[src/rtl/pipe_pkg.sv]
// Shared definitions for the handshaked pipeline-stage register: state codes,
// the bubble control value and the saturating counter step.
package pipe_pkg;

    localparam logic [1:0] ST_EMPTY = 2'd0;
    localparam logic [1:0] ST_ONE   = 2'd1;
    localparam logic [1:0] ST_FULL  = 2'd2;

    // Replicated to the control width wherever a bubble is inserted.
    localparam logic CTRL_BUBBLE = 1'b0;

    function automatic logic [63:0] sat_inc(input logic [63:0] value, input int width);
        logic [63:0] max_val;
        max_val = (width >= 64) ? {64{1'b1}} : ((64'd1 << width) - 64'd1);
        sat_inc = (value >= max_val) ? max_val : value + 64'd1;
    endfunction

endpackage

[src/rtl/pipe_slot.sv]
// One pipeline slot: a valid flag plus payload register. Clear wins over load,
// and a cleared slot holds an all-zero payload.
module pipe_slot #(
    parameter int W = 8
) (
    input  logic         clk,
    input  logic         reset,
    input  logic         i_load,
    input  logic         i_clear,
    input  logic [W-1:0] i_data,
    output logic         o_valid,
    output logic [W-1:0] o_data
);

    logic         r_valid;
    logic [W-1:0] r_data;

    always_ff @(posedge clk or posedge reset) begin
        if (reset) begin
            r_valid <= 1'b0;
            r_data  <= '0;
        end else if (i_clear) begin
            r_valid <= 1'b0;
            r_data  <= '0;
        end else if (i_load) begin
            r_valid <= 1'b1;
            r_data  <= i_data;
        end
    end

    assign o_valid = r_valid;
    assign o_data  = r_data;

endmodule

[src/rtl/pipe_stage_hs.sv]
// Parametrised inter-stage register with valid/ready handshake, flush-to-bubble,
// optional 2-entry skid buffer and saturating stall/flush event counters.
module pipe_stage_hs
    import pipe_pkg::*;
#(
    parameter int DW   = 128,
    parameter int CW   = 16,
    parameter int SKID = 1,
    parameter int CNTW = 16
) (
    input  logic            clk,
    input  logic            reset,
    input  logic            flush,
    input  logic            in_valid,
    output logic            in_ready,
    input  logic [DW-1:0]   in_data,
    input  logic [CW-1:0]   in_ctrl,
    output logic            out_valid,
    input  logic            out_ready,
    output logic [DW-1:0]   out_data,
    output logic [CW-1:0]   out_ctrl,
    output logic [CNTW-1:0] stall_cnt,
    output logic [CNTW-1:0] flush_cnt,
    output logic [1:0]      o_state
);

    localparam int PW = DW + CW;

    // Handshake: a transfer happens on an edge where valid and ready are both high.
    logic          w_accept;
    logic          w_emit;
    logic          w_main_load;
    logic          w_main_clear;
    logic          w_main_valid;
    logic [PW-1:0] w_main_din;
    logic [PW-1:0] w_main_q;
    logic          w_skid_valid;

    assign w_accept = in_valid & in_ready;
    assign w_emit   = w_main_valid & out_ready;

    pipe_slot #(.W(PW)) u_main (
        .clk     (clk),
        .reset   (reset),
        .i_load  (w_main_load),
        .i_clear (w_main_clear),
        .i_data  (w_main_din),
        .o_valid (w_main_valid),
        .o_data  (w_main_q)
    );

    generate
        if (SKID != 0) begin : g_skid
            logic [1:0]    r_state;
            logic [1:0]    w_state_next;
            logic          w_skid_load;
            logic          w_skid_clear;
            logic [PW-1:0] w_skid_q;

            always_ff @(posedge clk or posedge reset) begin
                if (reset) r_state <= ST_EMPTY;
                else       r_state <= w_state_next;
            end

            always_comb begin
                w_state_next = r_state;
                case (r_state)
                    ST_EMPTY: if (w_accept) w_state_next = ST_ONE;
                    ST_ONE: begin
                        if (w_accept && !w_emit)      w_state_next = ST_FULL;
                        else if (!w_accept && w_emit) w_state_next = ST_EMPTY;
                    end
                    ST_FULL:  if (w_emit) w_state_next = ST_ONE;
                    default:  w_state_next = ST_EMPTY;
                endcase
                if (flush) w_state_next = ST_EMPTY;
            end

            // Ready depends only on the state register, never on out_ready.
            assign in_ready = (r_state != ST_FULL);

            always_comb begin
                w_main_load  = 1'b0;
                w_main_clear = flush;
                w_main_din   = {in_ctrl, in_data};
                w_skid_load  = 1'b0;
                w_skid_clear = flush;
                case (r_state)
                    ST_EMPTY: w_main_load = w_accept;
                    ST_ONE: begin
                        w_main_load = w_accept & w_emit;
                        w_skid_load = w_accept & ~w_emit;
                        if (!w_accept && w_emit) w_main_clear = 1'b1;
                    end
                    ST_FULL: begin
                        if (w_emit) begin
                            w_main_load  = 1'b1;
                            w_main_din   = w_skid_q;
                            w_skid_clear = 1'b1;
                        end
                    end
                    default: w_main_clear = 1'b1;
                endcase
            end

            pipe_slot #(.W(PW)) u_skid (
                .clk     (clk),
                .reset   (reset),
                .i_load  (w_skid_load),
                .i_clear (w_skid_clear),
                .i_data  ({in_ctrl, in_data}),
                .o_valid (w_skid_valid),
                .o_data  (w_skid_q)
            );

            assign o_state = r_state;
        end else begin : g_single
            assign in_ready     = ~w_main_valid | out_ready;
            assign w_main_load  = w_accept;
            assign w_main_clear = flush | (w_emit & ~w_accept);
            assign w_main_din   = {in_ctrl, in_data};
            assign w_skid_valid = 1'b0;
            assign o_state      = w_main_valid ? ST_ONE : ST_EMPTY;
        end
    endgenerate

    logic [CNTW-1:0] r_stall_cnt;
    logic [CNTW-1:0] r_flush_cnt;

    always_ff @(posedge clk or posedge reset) begin
        if (reset) begin
            r_stall_cnt <= '0;
            r_flush_cnt <= '0;
        end else begin
            if (w_main_valid && !out_ready)
                r_stall_cnt <= CNTW'(sat_inc(64'(r_stall_cnt), CNTW));
            if (flush && (w_main_valid || w_skid_valid))
                r_flush_cnt <= CNTW'(sat_inc(64'(r_flush_cnt), CNTW));
        end
    end

    assign out_valid = w_main_valid;
    assign out_data  = w_main_q[DW-1:0];
    assign out_ctrl  = w_main_valid ? w_main_q[PW-1:DW] : {CW{CTRL_BUBBLE}};
    assign stall_cnt = r_stall_cnt;
    assign flush_cnt = r_flush_cnt;

endmodule

[config.mk]
export PLATFORM = asap7
export DESIGN_NAME = pipe_stage_hs
export DESIGN_NICKNAME = d
export VERILOG_FILES = /design/src/rtl/pipe_pkg.sv /design/src/rtl/pipe_slot.sv /design/src/rtl/pipe_stage_hs.sv
export SDC_FILE = /design/constraint.sdc
export NUM_CORES = 1
export LEC_CHECK = 0
export BUFFER_PORTS_ARGS = -buffer_cell BUFx2_ASAP7_75t_R
export CAP_MARGIN = 5
export CORE_MARGIN = 3
export CORE_UTILIZATION = 30
export CORNER = BC
export CTS_CLUSTER_DIAMETER = 30
export DETAILED_ROUTE_END_ITERATION = 12
export REMOVE_ABC_BUFFERS = 1
export SLEW_MARGIN = 40
export SYNTH_ARGS = -nofsm -noshare
export SYNTH_HDL_FRONTEND = slang
export SYNTH_SLANG_ARGS = --single-unit
[constraint.sdc]
# times in ps, capacitances in fF
create_clock -name clk -period 650 [get_ports clk]
set_input_delay 97.5 -clock clk [delete_from_list [all_inputs] [get_ports clk]]
set_output_delay 97.5 -clock clk [all_outputs]
set_load 0.5 [all_outputs]
==> run summary, run 1 <==
status: finished, final reports clean
Initial Util: 30.5%
Routed M2 length: 2570 um
hold buffer count at CTS: 0
CP endpoint kind: flop
Die Ht: 35.0 um
largest area contributor in the netlist: DFFASRHQNx1
R2R Path Start: o_state[0]
H-tree levels: 1
switching share of power: 33.6%
DR iter-0 viols: 538
NetSw: 604 uW
Final Skew: 6.37 ps
Worst Path Max Fanout: 56
Final Non-Filler Cells: 2526
post-synth cell types: 31
drt wl/cell: 2.91 um
synth warn: 1
Syn Inst Count: 1836
ys async rst share: 100%
Rows: 106
Setup crit start kind: flop
leading cell type in the layout, fill and taps excluded: BUFx2
Area Growth Syn to Fin: 15.0%
Setup WS post-layout: 222 ps
Syn Area/Cell: 0.138 um^2
data arrival time of the critical path: 490 ps
Die X: 35.0 um
area share of the largest cell type after synthesis: 48.6%
Seq/Total Area, Yosys: 48.6%
Clk Latency, worst-skew pair: 70 ps
most frequent cells in the layout: 332 x BUFx2, 324 x INVx1, 324 x DFFASRHQNx1, 324 x TIEHIx1, 165 x AO21x1
pin count of the biggest net entering global routing: 147
power per cell area: 6180 nW/um^2
Layout Utilization: 35.0%
die area: 1230 um^2
Clock Power Share: 35.8%
Post-Syn Area: 252 um^2
Clk pin slew, worst setup/hold paths: 14 ps
post-cts sizing count: 0
Lkg Pwr: 129 nW
Yosys reg bits: 324
Final Wtd Congestion: 0.566
post-route ant nets: 0
M4 WL post-DR: 1020 um
setup slack, reg-to-reg: 222 ps
fraction of layout instances using a drive strength above 1: 26.8%
R2R Path End: g_skid.u_skid.o_data[7]
CTS sink count: 324
first-pass GRT wire length: 10800 um
Routed WL: 7340 um
sequential share of power: 37.9%
Pint: 1.19 mW
Max Buffers Root-to-Sink: 3
CTS tree: done
DRC viols: 0
Slew headroom: 27.0%
HPWL Detailed: 4990 um
Peak VDD IR: 0.00226 V
Final period util: 65.9%
number of global-route vias before repair: 17200
Overflow after GRT: 0
DR vias: 19500
final hold slack: 41.3 ps
number of iterations in the first detailed-routing pass: 5
M3 WL: 3270 um
Hold Crit Class: input port to asynchronous set/reset pin
Clock Root Buffer: BUFx8
ANT cells: 0
Port-buffer cells: 328
required time at the worst-slack endpoint: 711 ps
highest clock rate: 2.34 GHz
r2r worst-path depth: 6
largest cells by area after synthesis: DFFASRHQNx1 49%, BUFx2 7.9%, OA211x2 6.8%, AND5x1 6.7%, AO32x1 6.7%
Final Hold Fails: 0
Final setup viols: 0
Worst-Margin Slew: 234 ps
core region area: 828 um^2
Vias per Instance: 7.73
crit path time final: 428 ps
pre-CTS WS: 201 ps
Logic pwr share: 26.3%
Synth Flop Type: DFFASRHQNx1
GRT Overall Usage: 6.84%
RSZ-0062 raised after global routing: false
Placed Cells: 2481
I/O pins: 329
Max Cap Viol: 0
Final Max Slew Viols: 0
fin nets: 2395
total CTS buffers: 20
Setup CP Type: flop to flop
post-CTS setup buffer count: 0
==> worst max path at each step <==
| stage | depth (start not counted) | end | slack [ps] | start |
|---|---|---|---|---|
| 2_1_floorplan | 3 | g_skid.u_skid.o_data[0] | -189 | u_main.o_valid |
| 3_3_place_gp | 6 | g_skid.u_skid.o_data[7] | 203 | out_ready |
| 3_5_place_dp | 6 | g_skid.u_skid.o_data[80] | 201 | out_ready |
| 4_1_cts | 5 | g_skid.u_skid.o_data[7] | 253 | o_state[0] |
| 5_1_grt | 6 | g_skid.u_skid.o_data[1] | 215 | o_state[0] |
| 6_report | 6 | g_skid.u_skid.o_data[7] | 222 | o_state[0] |
==> cells by family after synthesis <==
group,Yosys count,synth area share [%]
DFF,324,48.6
xor gates and xnor gates,6,0.381
buffers and inverters,639,15.3
AOI/OAI and AO/OA,487,20.6
other,1,0.0173
and+or+nand+nor,379,15.0
==> state kept, by name, indices dropped and copies added, names as in the netlist <==
name and cells:
flush_cnt 16, g_skid.u_skid.o_data 144, g_skid.u_skid.o_valid 1, o_state 2, stall_cnt 16, u_main.o_data 144
u_main.o_valid 1
==> critical path, stage by stage (launching register included) <==
cell and delay [ps]:
DFFASRHQNx1 105, INVx4 14, OR4x2 56, AND2x4 46, BUFx16f 33, BUFx3 46
OA211x2 43
==> layer usage <==
metal,GRT usage (%),share of wire (%)
M7,0,0
M2,15.0,35
M3,12.7,45
M4,3.36,14
M5,2.65,6.4
M6,0,0
==> power by group through the flow <==
| stage | clock, mW | combinational (mW) | sequential [mW] |
|---|---|---|---|
| after floorplan | 0 | 0.335 | 0.698 |
| after global placement | 0 | 0.460 | 0.690 |
| after detailed placement | 0 | 0.468 | 0.692 |
| after CTS | 0.653 | 0.470 | 0.680 |
| after global routing | 0.672 | 0.501 | 0.684 |
| final | 0.642 | 0.473 | 0.679 |
==> final cells by class <==
type / instances / area, um^2
Clock buffer: 33 / 8.34
Tap cell: 266 / 7.76
Fill cell: 3925 / 538
Multi-Input combinational cell: 872 / 90.9
Tie cell: 324 / 14.2
Inverter: 329 / 14.5
Clock inverter: 3 / 0.262
Sequential cell: 324 / 123
Timing Repair Buffer: 375 / 31.6
==> cells in the mapped netlist, drive strengths merged (2+ instances only) <==
master,number
INV,329
DFFASRHQN,324
BUF,310
AO21,165
NAND2,155
OA211,147
AND5,145
AO32,145
NOR2,22
OR4,14
OAI21,13
OR2,13
OR3,13
OA21,12
AND2,7
XNOR2,5
AND3,4
AOI21,3
AND4,2
NOR3,2
OR5,2
==> stage by stage <==
| step | area (um^2) | TNS [ps] | power, mW |
|---|---|---|---|
| after floorplan | 242 | -49126 | 1.03 |
| after global placement | 277 | 0 | 1.15 |
| after detailed placement | 279 | 0 | 1.16 |
| after CTS | 287 | 0 | 1.80 |
| after global routing | 290 | 0 | 1.86 |
| final | 290 | 0 | 1.79 |
No activity file was read; power rests on OpenSTA's default activity.
==> inputs of run 2 (changes only) <==
--- a/config.mk
+++ b/config.mk
@@ -5,6 +5,7 @@
 export SDC_FILE = /design/constraint.sdc
 export NUM_CORES = 1
 export LEC_CHECK = 0
+export ABC_AREA = 1
 export BUFFER_PORTS_ARGS = -buffer_cell BUFx2_ASAP7_75t_R
 export CAP_MARGIN = 5
 export CORE_MARGIN = 3
==> constraint.sdc (replaced) <==
# times in ps, capacitances in fF
create_clock -name clk -period 380 [get_ports clk]
set_input_delay 57 -clock clk [delete_from_list [all_inputs] [get_ports clk]]
set_output_delay 57 -clock clk [all_outputs]
set_load 0.5 [all_outputs]
==> run 2 against run 1 <==
Effect of this change:
- clock power up 54%
- synthesized cell count grew 6.2%
- via count is 11% lower
- sequential power is 68% higher
- global-route usage decreased by 0.63 points
- routed wire length shrank 9.8%
- cell area up 3.2%
==> run summary, run 2 <==
status: finished, final reports clean
Hold Crit Class: input port to asynchronous set/reset pin
GRT Overall Usage: 6.21% (-0.63 points)
busiest layer in global routing: M2
Clk Latency, worst-skew pair: 68 ps (-2 ps)
total CTS buffers: 19 (-5.0%)
Synth top cells by count: 339 x INVx1, 327 x NAND2x1, 324 x DFFASRHQNx1
area share of the largest cell type after synthesis: 47.7% (-0.94 points)
Setup CP Type: flop to flop
Synth Flop Type: DFFASRHQNx1
ys async rst share: 100% (unchanged)
leading cell type in the layout, fill and taps excluded: INVx1
WP depth: 8 (+2)
required time at the worst-slack endpoint: 433 ps (-278 ps)
Worst Path Max Fanout: 25 (-55%)
CP max stage delay: 59 ps (-45 ps)
fin nets: 2595 (+8.4%)
Lkg Pwr: 138 nW (+7.1%)
highest clock rate: 3.40 GHz (+46%)
post-cts sizing count: 0 (unchanged)
Peak VDD IR: 0.00340 V (+50%)
Slew headroom: 36.7% (+9.7 points)
Routed WL: 6620 um (-9.8%)
H-tree levels: 1 (unchanged)
Post-DP Area: 291 um^2 (+4.5%)
die area: 1250 um^2 (+1.6%)
Clk pin slew, worst setup/hold paths: 14 ps (about the same)
Overflow after GRT: 0 (unchanged)
Die X: 35.3 um (+0.81%)
Initial Util: 30.4% (-0.033 points)
power per cell area: 10000 nW/um^2 (+63%)
M2 Use GR: 13.4% (-1.6 points)
crit path cell chain: INVx3 -> NOR2x1 -> NAND2x2 -> AOI21x1 -> NOR2x2 -> BUFx6f -> NAND2x1 -> OAI21x1
most frequent cells in the layout: 338 x INVx1, 329 x BUFx2, 325 x NAND2x1, 324 x DFFASRHQNx1, 324 x TIEHIx1
pin count of the biggest net entering global routing: 79 (-46%)
synth warn: 1 (unchanged)
top-count cell post-synth: INVx1
compound-cell area share of the yosys netlist: 19.1% (-1.5 points)
Syn Inst Count: 1949 (+6.2%)
simple-gate share of the synthesized area: 20.1% (+5.1 points)
first-pass GRT wire length: 9800 um (-8.9%)
Die Ht: 35.3 um (+0.81%)
Syn Area/Cell: 0.132 um^2 (-3.9%)
Post-Syn Area: 257 um^2 (+2.0%)
Seq/Total Area, Yosys: 47.7% (-0.94 points)
CP Buf/Inv Count: 2 (-1)
CTS sink count: 324 (unchanged)
xor/xnor cell area share of the yosys netlist: 0.436% (+0.055 points)
fraction of the mapped netlist area in adder cells: 0% (unchanged)
post-route ant nets: 0 (unchanged)
number of iterations in the first detailed-routing pass: 6 (+1)
Vias per Instance: 6.36 (-18%)
Clock Root Buffer: BUFx8
DRC viols: 0 (unchanged)
Final Wtd Congestion: 0.577 (+1.9%)
Rows: 107 (+0.94%)
drt wl/cell: 2.43 um (-16%)
crit path time final: 294 ps (-134 ps)
fraction of layout instances using a drive strength above 1: 23.9% (-2.9 points)
Final setup viols: 0 (unchanged)
post-route cell area: 300 um^2 (+3.2%)
Final Power: 3.01 mW (+68%)
Area Growth Syn to Fin: 16.4%
core region area: 846 um^2 (+2.1%)
r2r worst-path depth: 8 (+2)
CTS tree: done
post-synth cell types: 28 (-9.7%)
GR Util M3: 11.2% (-1.4 points)
Setup crit start kind: flop
Yosys reg bits: 324 (unchanged)
DR vias: 17300 (-11%)
Final Max Slew Viols: 0 (unchanged)
post-CTS setup buffer count: 0 (unchanged)
largest family of logic cells by synthesized area: simple AND/OR/NAND/NOR gates
Max Cap Viol: 0 (unchanged)
hold buffer count at CTS: 0 (unchanged)
Final period util: 77.4% (+11 points)
Worst-Margin Slew: 203 ps (-31.0 ps)
CP endpoint kind: flop
HPWL Detailed: 4900 um (-1.7%)
DR iter-0 viols: 296 (-45%)
ANT cells: 0 (unchanged)
Final Skew: 6.55 ps (+0.180 ps)
Layout Utilization: 35.4% (+0.39 points)
crit-path leading delay family: simple AND/OR/NAND/NOR gates
fillcell total: 4040 (+2.9%)
Placed Cells: 2690 (+8.4%)
number of global-route vias before repair: 16100 (-6.7%)
largest area contributor in the netlist: DFFASRHQNx1
Final Hold Fails: 0 (unchanged)
RSZ-0062 raised after global routing: false
Final Non-Filler Cells: 2726 (+7.9%)
data arrival time of the critical path: 347 ps (-142 ps)
Port-buffer cells: 328 (unchanged)
largest cells by area after synthesis: DFFASRHQNx1 48%, NAND2x1 11%, OAI21x1 7.5%, NOR2x1 6.8%, BUFx2 5.9%
CP max stage cell: DFFASRHQNx1
I/O pins: 329 (unchanged)
M4 Use GR: 3.72% (+0.35 points)
Max Buffers Root-to-Sink: 3 (unchanged)
-- run 2: metrics by stage --
stage	TNS [ps]	hold WS [ps]	worst slack [ps]
final	0	2.85	86.0
after global routing	0	0.532	72.9
after CTS	0	0.973	88.5
after detailed placement	0	42.0	78.0
after global placement	0	40.8	83.4
after floorplan	-389693	39.3	-1100
-- run 2: cells by family after synthesis --
| logic type | Yosys count |
|---|---|
| flip-flops | 324 |
| AO/OA/AOI/OAI | 476 |
| XOR/XNOR | 7 |
| buffers and inverters | 571 |
| other | 1 |
| AND/OR/NAND/NOR | 570 |
-- run 2: routing by layer --
metal / vias to the layer above / wire length [um]
M4: 225 / 929
M5: 2 / 432
M3: 922 / 2850
M1: 6470 / -
M6: 0 / 1
M7: - / 0
M2: 9711 / 2400
-- run 2: worst paths after layout --
check | start | end | slack (ps)
setup / recovery | o_state[0] | u_main.o_data[4] | 86
hold / removal | reset | u_main.o_data[11] | 3
setup reg to reg | o_state[0] | u_main.o_data[4] | 86
hold reg to reg | flush_cnt[14] | flush_cnt[15] | 42
max in group asynchronous | reset | flush_cnt[7] | 268
min in group clk | in_ctrl[11] | u_main.o_data[139] | 15
-- run 2: where the power goes --
part           switching [mW]  leakage (nW)  internal, mW
combinational           0.524          97.3         0.353
clock                   0.489          7.12         0.500
sequential             0.0913          33.8          1.05
total                    1.10           138          1.91
-- run 2: final cells by class --
cell class                 count  area [um^2]  area share [%]
clock buffer                  24         6.55            2.18
clock inverter                 9        0.831           0.277
inverter                     343         15.1            5.05
multi-input combinational   1053          102            34.1
sequential                   324          123            41.0
tap                          268         7.81            2.61
tie                          324         14.2            4.73
timing repair buffer         381         30.1            10.1
-- run 2: worst reg2reg max path, stage by stage, from the launching register on --
cell         delay, ps
DFFASRHQNx1         59
INVx3               20
NOR2x1              18
NAND2x2             24
AOI21x1             21
NOR2x2              59
BUFx6f              42
NAND2x1             28
OAI21x1              8
==> inputs of run 3 (changes only) <==
==> constraint.sdc (replaced) <==
# times in ps, capacitances in fF
create_clock -name clk -period 270 [get_ports clk]
set_input_delay 40.5 -clock clk [delete_from_list [all_inputs] [get_ports clk]]
set_output_delay 40.5 -clock clk [all_outputs]
set_load 0.5 [all_outputs]
==> run 3 against run 2 <==
Effect of this change:
- cell count rose by 6.3%
- register-to-register slack got worse by 70 ps
- clock power rose by 58%
- combinational power rose by 48%
- sequential share of layout area fell by 1.9 points
- critical endpoint is now u_main.o_data[114]
==> run summary, run 3 (synthesis results as in run 2) <==
status: finished, final reports clean
Area Growth Syn to Fin: 22.1%
Overflow after GRT: 0 (unchanged)
Max Buffers Root-to-Sink: 3 (unchanged)
Final Max Slew Viols: 0 (unchanged)
Slew headroom: 70.5% (+34 points)
HPWL Detailed: 5060 um (+3.3%)
DRC viols: 0 (unchanged)
fillcell total: 4033 (-0.17%)
Die X: 35.3 um (unchanged)
post-route ant nets: 0 (unchanged)
leading cell type in the layout, fill and taps excluded: BUFx2
CTS tree: done
Rows: 107 (unchanged)
Port-buffer cells: 328 (unchanged)
die area: 1250 um^2 (unchanged)
number of global-route vias before repair: 17300 (+7.6%)
Final period util: 94.0% (+17 points)
Final Hold Fails: 0 (unchanged)
number of iterations in the first detailed-routing pass: 4 (-2)
Final Non-Filler Cells: 2898 (+6.3%)
M3 WL: 2980 um (+4.3%)
drt wl/cell: 2.31 um (-4.7%)
total CTS buffers: 20 (+1)
RSZ-0062 raised after global routing: false
pin count of the biggest net entering global routing: 50 (-37%)
crit path time final: 254 ps (-40.1 ps)
Clock Root Buffer: BUFx8
DR iter-0 viols: 352 (+19%)
power per cell area: 14200 nW/um^2 (+42%)
required time at the worst-slack endpoint: 325 ps (-108 ps)
Initial Util: 30.4% (unchanged)
fin nets: 2765 (+6.6%)
Die Ht: 35.3 um (unchanged)
H-tree levels: 1 (unchanged)
Peak VDD IR: 0.00569 V (+67%)
Max Cap Viol: 0 (unchanged)
data arrival time of the critical path: 309 ps (-39 ps)
CP max stage delay: 60 ps (about the same)
crit path cell chain: INVx3 -> NOR2x1 -> NAND2x2 -> BUFx3 -> BUFx24 -> NAND2x1 -> OA21x2 -> OAI21x1
Hold Crit Class: input port to flop
CTS sink count: 324 (unchanged)
Clk pin slew, worst setup/hold paths: 15 ps (about the same)
Lkg Pwr: 149 nW (+8.1%)
CP max stage cell: DFFASRHQNx1
Setup crit start kind: flop
most frequent cells in the layout: 475 x BUFx2, 338 x INVx1, 325 x NAND2x1, 324 x DFFASRHQNx1, 324 x TIEHIx1
core region area: 846 um^2 (unchanged)
post-CTS setup buffer count: 0 (unchanged)
Final Wtd Congestion: 0.576 (about the same)
Setup CP Type: flop to flop
Final Skew: 7.86 ps (+1.31 ps)
ANT cells: 0 (unchanged)
Setup TNS: 0 ps (unchanged)
I/O pins: 329 (unchanged)
Vias per Instance: 6.23 (-2.0%)
DR vias: 18100 (+4.2%)
CP endpoint kind: flop
M4 WL post-DR: 921 um (-0.86%)
Placed Cells: 2716 (+0.97%)
Routed M2 length: 2460 um (+2.2%)
Final setup viols: 0 (unchanged)
Clk Latency, worst-skew pair: 72 ps (+4 ps)
Worst Path Max Fanout: 49 (+96%)
Routed WL: 6710 um (+1.3%)
fraction of layout instances using a drive strength above 1: 28.9% (+5.0 points)
GRT Overall Usage: 6.36% (+0.15 points)
highest clock rate: 3.94 GHz (+16%)
first-pass GRT wire length: 10100 um (+3.4%)
post-cts sizing count: 0 (unchanged)
Worst-Margin Slew: 94.6 ps (-108 ps)
run 3: cell types whose count changed in the layout (fill, tap and decap cells not counted), sizes merged:
| cell | previous run | this run |
|---|---|---|
| CKINVDC | 0 | 1 |
| BUF | 405 | 582 |
| INV | 352 | 346 |
run 3: power breakdown:
part           internal [mW]  switching (mW)  total [mW]  leakage (nW)
Sequential              1.48           0.130        1.61          33.8
Clock                  0.874           0.687        1.56          8.50
Combinational          0.546           0.757        1.30           107
run 3: repair_timing:
action / CTS / global route
hold buffers: 146 / 0
setup endpoints to repair: 0 / 0
endpoints found under the hold margin: 291 / 0
run 3: layout make-up:
cell class | count | area, um^2 | share of cell area [%]
clock buffer | 32 | 8.35 | 2.66
clock inverter | 4 | 0.598 | 0.190
inverter | 343 | 15.1 | 4.81
multi-input combinational | 1053 | 102 | 32.5
sequential | 324 | 123 | 39.1
tap | 268 | 7.81 | 2.49
tie | 324 | 14.2 | 4.51
timing repair buffer | 550 | 43.2 | 13.7
run 3: final timing paths:
path / start / endpoint / slack (ps) / cells past startpoint
max in group asynchronous: reset / g_skid.u_skid.o_data[63] / 182 / 5
max reg2reg: o_state[0] / u_main.o_data[114] / 16 / 8
min: in_data[51] / g_skid.u_skid.o_data[51] / 7 / 4
max: o_state[0] / u_main.o_data[114] / 16 / 8
min in group asynchronous: reset / g_skid.u_skid.o_data[40] / 12 / 4
min reg2reg: flush_cnt[14] / flush_cnt[15] / 42 / 1
run 3: critical path: cells and delay by family, from the launching register on:
| kind | cells | cell delay (ps) |
|---|---|---|
| AO/OA/AOI/OAI | 2 | 27 |
| buffers and inverters | 3 | 66 |
| flip-flops | 1 | 60 |
| AND/OR/NAND/NOR | 3 | 55 |
run 3: stage by stage:
stage	hold WS, ps	util (%)	cell area, um^2	setup WS [ps]	total power, mW
detailed placement	41.7	34.9	295	25.2	2.91
floorplan	39.3	-	254	-1210	2.70
global route	2.30	37.2	314	6.45	4.66
CTS	0.0569	37.2	314	18.5	4.53
finish	6.71	37.2	314	16.2	4.48
global placement	41.2	34.9	295	27.3	2.90
run 3: routing by layer:
layer / vias up / part of all wire [%] / GRT usage, %
M5: 4 / 5.2 / 1.86
M2: 9997 / 37 / 13.9
M3: 1034 / 44 / 12.0
M4: 217 / 14 / 3.42
M7: - / 0 / 0
M1: 6812 / - / -
M6: 0 / 0 / 0
